===== config.mk =====
export PLATFORM = ihp-sg13g2
export DESIGN_NAME = ctrl_bus_arbiter
export DESIGN_NICKNAME = d
export VERILOG_FILES = /design/src/rtl/controller_pkg.sv /design/src/rtl/ctrl_rr_pick.sv /design/src/rtl/ctrl_bus_arbiter.sv
export SDC_FILE = /design/constraint.sdc
export NUM_CORES = 1
export LEC_CHECK = 0
export ABC_AREA = 1
export BUFFER_PORTS_ARGS = -buffer_cell sg13g2_buf_4
export CORE_MARGIN = 20
export CORE_UTILIZATION = 55
export CTS_BUF_LIST = sg13g2_buf_16
export DETAILED_ROUTE_END_ITERATION = 12
export PLACE_DENSITY_LB_ADDON = 0.2
export SKIP_CTS_REPAIR_TIMING = 1
export SLEW_MARGIN = 0
export SYNTH_ARGS = -nofsm -noshare
export SYNTH_HDL_FRONTEND = slang
export SYNTH_SLANG_ARGS = --single-unit

===== constraint.sdc =====
create_clock -name clk_i -period 5.2 [get_ports clk_i]
set_clock_uncertainty 0.1 [all_clocks]
set_input_delay 0.26 -clock clk_i [delete_from_list [all_inputs] [get_ports clk_i]]
set_output_delay 0.26 -clock clk_i [all_outputs]
set_load 0.02 [all_outputs]

===== src/rtl/controller_pkg.sv =====
// Shared types and constants for the controller bus arbiter: arbiter state
// encoding, the default bus-free interval and a round-robin wrap helper.
package controller_pkg;

   typedef enum logic [1:0] {
      ARB_IDLE      = 2'd0,
      ARB_WAIT_FREE = 2'd1,
      ARB_GRANTED   = 2'd2,
      ARB_RELEASE   = 2'd3
   } arb_state_e;

   // Bus-free interval in clk cycles that integrators start from.
   localparam int unsigned DEFAULT_T_BUS_FREE = 32'd50;

   // Index following idx in a ring of n entries.
   function automatic int rr_inc(input int idx, input int n);
      return (idx + 1 >= n) ? 0 : idx + 1;
   endfunction

endpackage


===== src/rtl/ctrl_rr_pick.sv =====
// Round-robin winner search: first asserted request at or after ptr_i,
// wrapping modulo NumEngines.
module ctrl_rr_pick #(
   parameter int NumEngines = 2,
   localparam int IdxWidth = $clog2(NumEngines)
) (
   input  logic [NumEngines-1:0] req_i,
   input  logic [IdxWidth-1:0]   ptr_i,
   output logic [IdxWidth-1:0]   idx_o,
   output logic                  valid_o
);

   logic [IdxWidth-1:0] cand;

   // Scan from the farthest candidate back to ptr_i so the nearest request wins.
   always_comb begin
      idx_o   = '0;
      valid_o = 1'b0;
      cand    = '0;
      for (int k = NumEngines - 1; k >= 0; k--) begin
         cand = IdxWidth'((int'(ptr_i) + k) % NumEngines);
         if (req_i[cand]) begin
            idx_o   = cand;
            valid_o = 1'b1;
         end
      end
   end

endmodule


===== src/rtl/ctrl_bus_arbiter.sv =====
// Arbitrates several bus controller engines onto one PHY: round-robin pick,
// bus-free wait, exclusive grant with registered PHY drive, one-cycle release.
module ctrl_bus_arbiter
   import controller_pkg::*;
#(
   parameter int NumEngines = 2,
   parameter int TimerWidth = 20,
   localparam int IdxWidth = $clog2(NumEngines)
) (
   input  logic                  clk_i,
   input  logic                  rst_i,
   input  logic                  enable_i,
   input  logic [NumEngines-1:0] req_i,
   input  logic [NumEngines-1:0] done_i,
   input  logic [NumEngines-1:0] eng_scl_i,
   input  logic [NumEngines-1:0] eng_sda_i,
   input  logic [NumEngines-1:0] eng_sel_od_pp_i,
   input  logic                  bus_scl_i,
   input  logic                  bus_sda_i,
   input  logic [TimerWidth-1:0] t_bus_free_i,
   output logic [NumEngines-1:0] gnt_o,
   output logic                  ctrl_scl_o,
   output logic                  ctrl_sda_o,
   output logic                  phy_sel_od_pp_o,
   output logic [IdxWidth-1:0]   active_idx_o,
   output logic                  busy_o,
   output logic                  abort_o,
   output logic [1:0]            dbg_state_o
);

   // Handshake: req_i is a level held by an engine for as long as it wants
   // the bus; gnt_o answers it exclusively; done_i is a one-cycle release
   // pulse, and dropping req_i while granted is treated as an abort.

   arb_state_e            state_q, state_d;
   logic [IdxWidth-1:0]   ptr_q, ptr_d;
   logic [IdxWidth-1:0]   winner_q, winner_d;
   logic [TimerWidth-1:0] timer_q, timer_d;
   logic [NumEngines-1:0] gnt_q, gnt_d;
   logic                  scl_q, scl_d;
   logic                  sda_q, sda_d;
   logic                  od_pp_q, od_pp_d;
   logic                  busy_q, busy_d;
   logic                  abort_q, abort_d;

   logic [IdxWidth-1:0]   pick_idx;
   logic                  pick_valid;

   ctrl_rr_pick #(
      .NumEngines (NumEngines)
   ) u_rr_pick (
      .req_i   (req_i),
      .ptr_i   (ptr_q),
      .idx_o   (pick_idx),
      .valid_o (pick_valid)
   );

   always_comb begin
      state_d  = state_q;
      ptr_d    = ptr_q;
      winner_d = winner_q;
      timer_d  = timer_q;
      abort_d  = 1'b0;
      unique case (state_q)
         ARB_IDLE: begin
            if (enable_i && pick_valid) begin
               winner_d = pick_idx;
               timer_d  = '0;
               state_d  = ARB_WAIT_FREE;
            end
         end
         ARB_WAIT_FREE: begin
            // The comparison uses the count before this cycle's update, so
            // a zero interval grants after a single WAIT_FREE cycle.
            if (!req_i[winner_q]) begin
               state_d = ARB_IDLE;
            end else if (timer_q >= t_bus_free_i) begin
               state_d = ARB_GRANTED;
            end
            if (bus_scl_i && bus_sda_i) begin
               if (timer_q != '1) begin
                  timer_d = timer_q + TimerWidth'(1);
               end
            end else begin
               timer_d = '0;
            end
         end
         ARB_GRANTED: begin
            if (done_i[winner_q]) begin
               state_d = ARB_RELEASE;
               ptr_d   = IdxWidth'(rr_inc(int'(winner_q), NumEngines));
            end else if (!req_i[winner_q]) begin
               state_d = ARB_RELEASE;
               abort_d = 1'b1;
               ptr_d   = IdxWidth'(rr_inc(int'(winner_q), NumEngines));
            end
         end
         ARB_RELEASE: begin
            state_d = ARB_IDLE;
         end
         default: begin
            state_d = ARB_IDLE;
         end
      endcase
   end

   // Outputs are registered from the next state, so they line up with state_q.
   always_comb begin
      gnt_d   = '0;
      scl_d   = 1'b1;
      sda_d   = 1'b1;
      od_pp_d = 1'b0;
      busy_d  = (state_d != ARB_IDLE);
      if (state_d == ARB_GRANTED) begin
         gnt_d[winner_q] = 1'b1;
         scl_d           = eng_scl_i[winner_q];
         sda_d           = eng_sda_i[winner_q];
         od_pp_d         = eng_sel_od_pp_i[winner_q];
      end
   end

   always_ff @(posedge clk_i) begin
      if (rst_i) begin
         state_q  <= ARB_IDLE;
         ptr_q    <= '0;
         winner_q <= '0;
         timer_q  <= '0;
         gnt_q    <= '0;
         scl_q    <= 1'b1;
         sda_q    <= 1'b1;
         od_pp_q  <= 1'b0;
         busy_q   <= 1'b0;
         abort_q  <= 1'b0;
      end else begin
         state_q  <= state_d;
         ptr_q    <= ptr_d;
         winner_q <= winner_d;
         timer_q  <= timer_d;
         gnt_q    <= gnt_d;
         scl_q    <= scl_d;
         sda_q    <= sda_d;
         od_pp_q  <= od_pp_d;
         busy_q   <= busy_d;
         abort_q  <= abort_d;
      end
   end

   assign gnt_o           = gnt_q;
   assign ctrl_scl_o      = scl_q;
   assign ctrl_sda_o      = sda_q;
   assign phy_sel_od_pp_o = od_pp_q;
   assign active_idx_o    = winner_q;
   assign busy_o          = busy_q;
   assign abort_o         = abort_q;
   assign dbg_state_o     = state_q;

endmodule


# Yosys cells after proc, flatten, opt, wreduce, memory -nomap -nowiden
# Cells that the tools add are included.
[op_classes]
add_sub_neg = 3
order_cmp = 6
eq_ne = 8
n_mux = 34
bitwise_logic = 2
reduce_logical = 11
[ops]
columns = ["op", "n"]
rows = [
  ["two-way mux 20 bit", 3],
  ["one-hot mux 20 bit (2 select lines)", 1],
  ["two-way mux 1 bit", 23],
  ["adder 20 x 1 -> 20 bit (second input constant)", 1],
  [">= comparator 20 bit", 1],
  ["!= test 20 bit (second input constant)", 1],
  ["two-way mux 2 bit", 5],
  ["one-hot mux 2 bit (4 select lines)", 1],
  ["equality test 2 bit (second input constant)", 3],
  ["< comparator 1 x 2 -> 1 bit (second input constant)", 3],
  ["!= test 2 bit (second input constant)", 2],
  ["AND reduction 2 bit", 2],
  ["nonzero test 2 bit", 2],
  ["logical AND 1 bit", 3],
  ["!= test 3 bit (second input constant)", 1],
  ["AND reduction 3 bit", 1],
  ["OR reduction 3 bit", 1],
  ["adder 1 x 1 -> 2 bit (second input constant)", 1],
  ["equality test 2 x 1 -> 1 bit (second input constant)", 1],
  [">= comparator 2 bit (second input constant)", 1],
  ["zero test 2 bit", 1],
  ["NOT 1 bit", 2],
  ["OR reduction 2 bit", 1],
  ["adder 1 bit (second input constant)", 1],
  ["other kinds (2)", 2],
]
[totals]
register_bits = 31
input_bits = 35

# Depth between registers and ports, before layout
# Gate-level depths: netlist (run 1).
[depth]
ltp_word = 11
depth_mapped = 18
mapped_depth_nobuf = 18

# Modules after synthesis
# Synthesis (run 1) repeated with hierarchy kept, for this count alone.
[unflattened]
cells_unflattened = 291
area_unflattened_um2 = 3746.5
[by_module_without_submodules]
columns = ["module", "n_inst", "cells_per_inst", "area_per_inst_um2", "seq_area_each_um2"]
rows = [
  ["ctrl_bus_arbiter", 1, 287, 3704.7, 1518.7],
  ["ctrl_rr_pick", 1, 4, 41.7, 0.0],
]

# Worst setup path after synthesis (run 1)
# Ideal clock, no wire load.
[synth_timing]
path_type = "reg2reg"
start = "register timer_q[1]"
end = "register timer_q[16]"
setup_ns = 0.128
arrival_time_ns = 1.621
t_required_ns = 4.972
setup_slack_ns = 3.351
stages_incl_launch_ff = 14
path_buffers = 1
synth_period_minus_slack_ns = 1.849
path_cell_list = "dfrbpq_1 > nand2_2 > nor3_2 > nand4_1 > nor3_2 > nand4_1 > nor3_2 > nand4_1 > nor3_2 > nand3_1 > nand2_2 > buf_8 > nand2_2 > a21oi_2"
[synth_between]
elab_chain_len = 4
word_cells_on_any_way = 7
cone_classes = "add/sub: 1; eq/ne: 2; mux: 3; reduce/logical: 1"
[synth_rtl]
columns = ["item", "line", "text"]
rows = [
  ["from (decl)", "ctrl_bus_arbiter.sv:38", "logic [TimerWidth-1:0] timer_q, timer_d;"],
  ["from (signal assigned)", "ctrl_bus_arbiter.sv:138", "timer_q <= timer_d;"],
  ["adder 20 x 1 -> 20 bit", "ctrl_bus_arbiter.sv:82", "timer_d = timer_q + TimerWidth'(1);"],
  ["two-way mux 20 bit", "ctrl_bus_arbiter.sv:81", "if (timer_q != '1) begin"],
  ["two-way mux 20 bit", "ctrl_bus_arbiter.sv:80", "if (bus_scl_i && bus_sda_i) begin"],
  ["one-hot mux 20 bit (2 select lines)", "ctrl_bus_arbiter.sv:64", "unique case (state_q)"],
]
# Parallel ways exist; a longest one is shown, timed or not. The select of a mux whose other input is x is not followed.
# A chain may end at the register's enable or synchronous reset.

# Final worst setup path (run 1)
[layout_timing]
start = "register timer_q[1]"
end = "register timer_q[1]"
# Same word-level chain as after synthesis.

==> results.py, run 1 <==
metrics = {
    "run_status": {
        "status": "complete, no violations",
    },
    "yosys": {
        "synthTopCellsByArea": "dfrbpq_1, a21oi_2, inv_1",
        "yosysWarnings": 1,
        "yosysSeqAreaShare_pct": 39.9,
        "synth-seq-cells": 31,
        "synth_cell_type_count": 26,
        "synth_area_per_cell_um2": 13.2,
        "syn_area_um2": 3810,
        "netlist_instances": 289,
        "yosysTopAreaCell": "dfrbpq_1",
        "synth_top_area_share_pct": 39.9,
    },
    "timing": {
        "fin_crit_sh_pct": 47.4,
        "hold_ws_ns": 0.159,
        "slew_viol_final": 0,
        "worst_slew_pin_slew_ns": 0.246,
        "slew_headroom_pct": 90.2,
        "clock.fmax_mhz": 406,
        "hold_viol_final": 0,
        "timing.final.crit_period_ns": 2.47,
        "tns_ns": 0,
        "setup_viol_count_final": 0,
        "rsz0062_at_grt": "false",
        "drv_fanout": 0,
    },
    "worst_hold_path": {
        "hold_path.startpoint": "rst_i",
        "whs_path_depth": 2,
        "hold_path_class": "in -> reg",
        "min_to": "timer_q[11]",
    },
    "clock_network": {
        "h-tree-depth": 3,
        "clkTransAtPathRegs_ns": 0.02,
        "cts_buffers": 9,
        "cts-root-buf": "buf_16",
        "clock_latency_ns": 0.16,
        "clock_sinks": 31,
        "cts_buffer_depth": 2,
        "cts_tree": "built",
    },
    "power": {
        "p_per_area_nw_per_um2": 140,
        "power_leakage_nw": 132,
        "vdd_drop_max_uv": 2340,
    },
    "layout": {
        "multi_input_area_um2": 1900,
        "fin_util_pct": 77.0,
        "mostFrequentLayoutCells": "inv_1, buf_4, nand2_1",
        "antenna_cells": 0,
        "final_common_cell": "inv_1",
        "area_growth_syn_to_layout_pct": 32.7,
        "fillers": 281,
        "drive_above_1_share_pct": 26.5,
        "nets": 410,
        "seq_area_um2": 1520,
    },
    "worst_setup_path": {
        "path_class": "reg -> reg",
        "crit_arrival_ns": 2.39,
        "rr_startpoint": "timer_q[1]",
        "required_ns": 5.13,
        "reg2regPathDepth": 14,
        "r2r-end": "timer_q[1]",
        "crit_fanout": 6,
        "crit_path_end_kind": "flop",
        "r2r_setup_slack_ns": 2.73,
        "cp-start-kind": "flop",
    },
    "flow_run": {
        "drv_cap": 0,
    },
    "placed_design": {
        "io_buffers": 44,
        "place.gp.congestion": 0.493,
        "hpwl_mm": 5.60,
    },
    "grt": {
        "track_usage_pct": 6.67,
        "first_global_vias": 1994,
        "overflow": 0,
        "grt_first_pass_wirelength_mm": 11.7,
        "grt_max_degree": 9,
        "antenna_found_initial": 0,
    },
    "route": {
        "firstDrtPassIters": 4,
        "dr_total_vias": 1926,
        "drtIter0Drc": 87,
        "ant_nets": 0,
        "drc": 0,
        "vias_per_cell": 5.15,
        "drt-wirelength-per-cell_um": 18.7,
        "drt-total-wl_mm": 6.98,
    },
    "die": {
        "die_area_um2": 15200,
        "rows": 21,
        "taps": 0,
        "fp.dieH_um": 123,
        "io_pins": 45,
        "initial_core_util_pct": 58.1,
        "dieWidth_um": 123,
        "coreArea_um2": 6550,
    },
}
sequential cells by signal, summed over array words and instances (netlist names):
| signal | cells |
|---|---|
| abort_o | 1 |
| active_idx_o | 1 |
| busy_o | 1 |
| ctrl_scl_o | 1 |
| ctrl_sda_o | 1 |
| dbg_state_o | 2 |
| gnt_o | 2 |
| phy_sel_od_pp_o | 1 |
| ptr_q | 1 |
| timer_q | 20 |
final cells by class:
cell class | instances | area share, %
clock buffers | 9 | 8.08
clock inverters | 1 | 0.108
inverters | 52 | 5.64
multi-input cells | 197 | 37.7
flip-flops and latches | 31 | 30.1
tie cells | 31 | 4.46
repair buffers | 53 | 13.9
routing by layer:
metal	vias up	track usage, %	routed length (µm)
Metal2	814	17.7	3970
Metal5	-	0	0
Metal3	16	10.0	2910
Metal1	1096	-	-
Metal4	0	0	94
report_power, final:
| part | internal (mW) | switching [mW] | total (mW) |
|---|---|---|---|
| clock network | 0.251 | 0.0861 | 0.337 |
| registers | 0.324 | 0.00157 | 0.325 |
| logic | 0.0213 | 0.0237 | 0.0451 |
synth_stat cells (all sizes together):
master  instances
nor2           25
xnor2           2
o21ai          12
a22oi          10
xor2            1
nand2          58
inv            52
and3            1
nor2b           8
a21oi          31
buf             8
and2            2
nand3b          1
tiehi           1
nand2b          8
nand4           3
nor3           10
dfrbpq         31
nand3          22
nor4            3
logic make-up after synthesis:
group	Yosys count	synth area share [%]
XOR/XNOR	3	1.14
other	1	0.191
AND/OR/NAND/NOR	141	32.9
AO/OA/AOI/OAI	53	16.0
flip-flops	31	39.9
buffers and inverters	60	9.92
worst max-delay path by stage:
stage	from	to	cells after the start
CTS	timer_q[1]	timer_q[1]	14
finish	timer_q[1]	timer_q[1]	14
global placement	timer_q[1]	timer_q[1]	14
global route	timer_q[0]	timer_q[1]	14
detailed placement	timer_q[0]	timer_q[1]	14
floorplan	timer_q[1]	timer_q[16]	13
critical path: stages, from the launching register on:
cell and delay (ns):
dfrbpq_1 0.20, nand2_2 0.11, nor3_2 0.10, nand4_1 0.22
nor3_2 0.13, nand4_1 0.23, nor3_2 0.13, nand4_1 0.20
nor3_2 0.15, nand3_1 0.13, nand2_2 0.09, buf_1 0.19
buf_1 0.21, nand2_2 0.08, a21oi_2 0.06
stage by stage:
| stage | std cells | setup slack [ns] | total power [mW] | area, µm² |
|---|---|---|---|---|
| after floorplan | 319 | 3.35 | 0.353 | 4020 |
| after global placement | 364 | 2.92 | 0.371 | 4640 |
| after detailed placement | 364 | 2.81 | 0.372 | 4640 |
| after CTS | 374 | 2.76 | 0.711 | 5050 |
| after global routing | 374 | 2.50 | 0.725 | 5050 |
| final | 374 | 2.73 | 0.708 | 5050 |
Power figures use the tool's default switching activity.
==> run 2: changes to the inputs <==
CORE_UTILIZATION = 51   (was 55)
clock period = 2.25 ns   (was 5.2 ns; I/O delays follow)
==> run 2 against run 1 <==
Against the previous run: global-route usage down 0.34 points; non-clock buffer count up 7; via count up 0.93%; die area up 5.3%; setup slack worse by 2.6 ns; register-to-register slack worse by 2.6 ns; critical path depth unchanged; maximum frequency up 19%; sequential share of layout area down 0.50 points; clock-buffer cell count unchanged; sequential cell count unchanged; largest cell class unchanged.
==> results.py, run 2 (same netlist as run 1, synthesis figures left out) <==
metrics = {
    "route": {
        "ant_nets": 0,
        "dr_total_vias": 1944,
        "drtIter0Drc": 97,
        "firstDrtPassIters": 4,
        "drt-wirelength-per-cell_um": 18.1,
        "wl_metal4_um": 57,
        "vias_per_cell": 5.10,
        "route.metal3.wl_mm": 2.82,
        "drt-total-wl_mm": 6.90,
        "wl_metal2_mm": 4.02,
        "drc": 0,
    },
    "grt": {
        "overflow": 0,
        "first_global_vias": 1938,
        "track_usage_pct": 6.33,
        "antenna_found_initial": 0,
        "grt_first_pass_wirelength_mm": 11.3,
        "grt_max_degree": 9,
    },
    "clock_network": {
        "cts_buffers": 9,
        "cts-root-buf": "buf_16",
        "h-tree-depth": 3,
        "clkTransAtPathRegs_ns": 0.02,
        "cts_buffer_depth": 2,
        "clock_sinks": 31,
        "cts_tree": "built",
        "clock_latency_ns": 0.16,
    },
    "die": {
        "io_pins": 45,
        "coreArea_um2": 7150,
        "taps": 0,
        "die_area_um2": 16000,
        "fp.dieH_um": 126,
        "rows": 22,
        "dieWidth_um": 126,
        "initial_core_util_pct": 53.3,
    },
    "worst_setup_path": {
        "slowest_stage": "dfrbpq_1",
        "max_stage_delay_ns": 0.21,
        "required_ns": 2.18,
        "crit_path_end_kind": "flop",
        "crit_fanout": 8,
        "cp_cell_sequence": "nand2_2, nor3_2, nand4_1, buf_2, nor3_2, nand4_1, nor3_2, nand4_1, nor3_2, nand3_1, nand2_2, buf_4, nand2_2, a21oi_2",
        "crit_arrival_ns": 2.00,
        "path_class": "reg -> reg",
        "cp-start-kind": "flop",
        "r2r_setup_slack_ns": 0.17,
        "crit_top_cell": "nor3_2",
    },
    "layout": {
        "antenna_cells": 0,
        "fillers": 354,
        "largest_register_ffs": 20,
        "final_common_cell": "inv_1",
        "mostFrequentLayoutCells": "inv_1, buf_4, nand2_1",
        "drive_above_1_share_pct": 26.8,
        "fin_util_pct": 71.9,
        "nets": 417,
        "largest_register": "timer_q",
        "area_growth_syn_to_layout_pct": 34.9,
    },
    "timing": {
        "setup_viol_count_final": 0,
        "drv_fanout": 0,
        "worst_slew_pin_slew_ns": 0.262,
        "hold_viol_final": 0,
        "slew_viol_final": 0,
        "slew_headroom_pct": 89.5,
        "clock.fmax_mhz": 482,
        "fin_crit_sh_pct": 92.2,
        "timing.final.crit_period_ns": 2.08,
    },
    "placed_design": {
        "hpwl_mm": 5.46,
        "place.gp.congestion": 0.500,
        "io_buffers": 44,
    },
    "worst_hold_path": {
        "hold_path_class": "in -> reg",
    },
    "power": {
        "total_power_mw": 1.64,
        "power_leakage_nw": 158,
        "vdd_drop_max_uv": 2850,
        "p_per_area_nw_per_um2": 319,
    },
    "flow_run": {
        "drv_cap": 0,
    },
    "run_status": {
        "status": "complete, no violations",
    },
}
run 2: cell types whose count changed in the layout (fill, tap and decap cells not counted):
cell and delta:
buf_4 +1, dlygate4sd3_1 +1, buf_2 +1, buf_8 +1, buf_1 +3
run 2: critical path: cells and delay by family (launching register included):
kind	cells	cell delay [ns]
compound gates	1	0.06
buf+inv	2	0.26
flops	1	0.21
simple gates	11	1.31
run 2: per-layer routing:
metal	GRT usage (%)	up-vias	part of all wire [%]
Metal3	9.47	16	41
Metal5	0	-	0
Metal2	16.8	822	58
Metal1	-	1106	-
Metal4	0	0	0.83
run 2: final timing paths:
check / start / end / cells past startpoint
worst max register to register: timer_q[1] / timer_q[1] / 14
worst min register to register: timer_q[3] / timer_q[3] / 2
worst min-delay path: eng_sel_od_pp_i[1] / phy_sel_od_pp_o / 3
worst max-delay path: timer_q[1] / timer_q[1] / 14
run 2: stage by stage:
step | setup TNS [ns] | hold WS, ns | std cells | worst slack, ns | area (µm²)
after floorplan | 0 | 0.146 | 319 | 0.401 | 4020
after global placement | 0 | 0.168 | 364 | 0.195 | 4650
after detailed placement | 0 | 0.172 | 364 | 0.0849 | 4650
after CTS | 0 | -0.00178 | 374 | 0.0225 | 5070
after global routing | -0.103 | 0.0604 | 381 | -0.0224 | 5130
final | 0 | 0.0581 | 381 | 0.175 | 5130
run 2: final cells by class:
cell class	count	area, µm²	share of cell area [%]
clock inverter	1	5.44	0.106
sequential	31	1520	29.6
timing repair buffer	60	789	15.4
inverter	52	285	5.55
clock buffer	9	408	7.95
tie	31	225	4.38
multi-input combinational	197	1900	37.1
run 2: report_power, final:
part           internal (mW)  switching [mW]
Clock                  0.580           0.197
Sequential             0.748         0.00349
Combinational         0.0550          0.0558
Total                   1.38           0.257
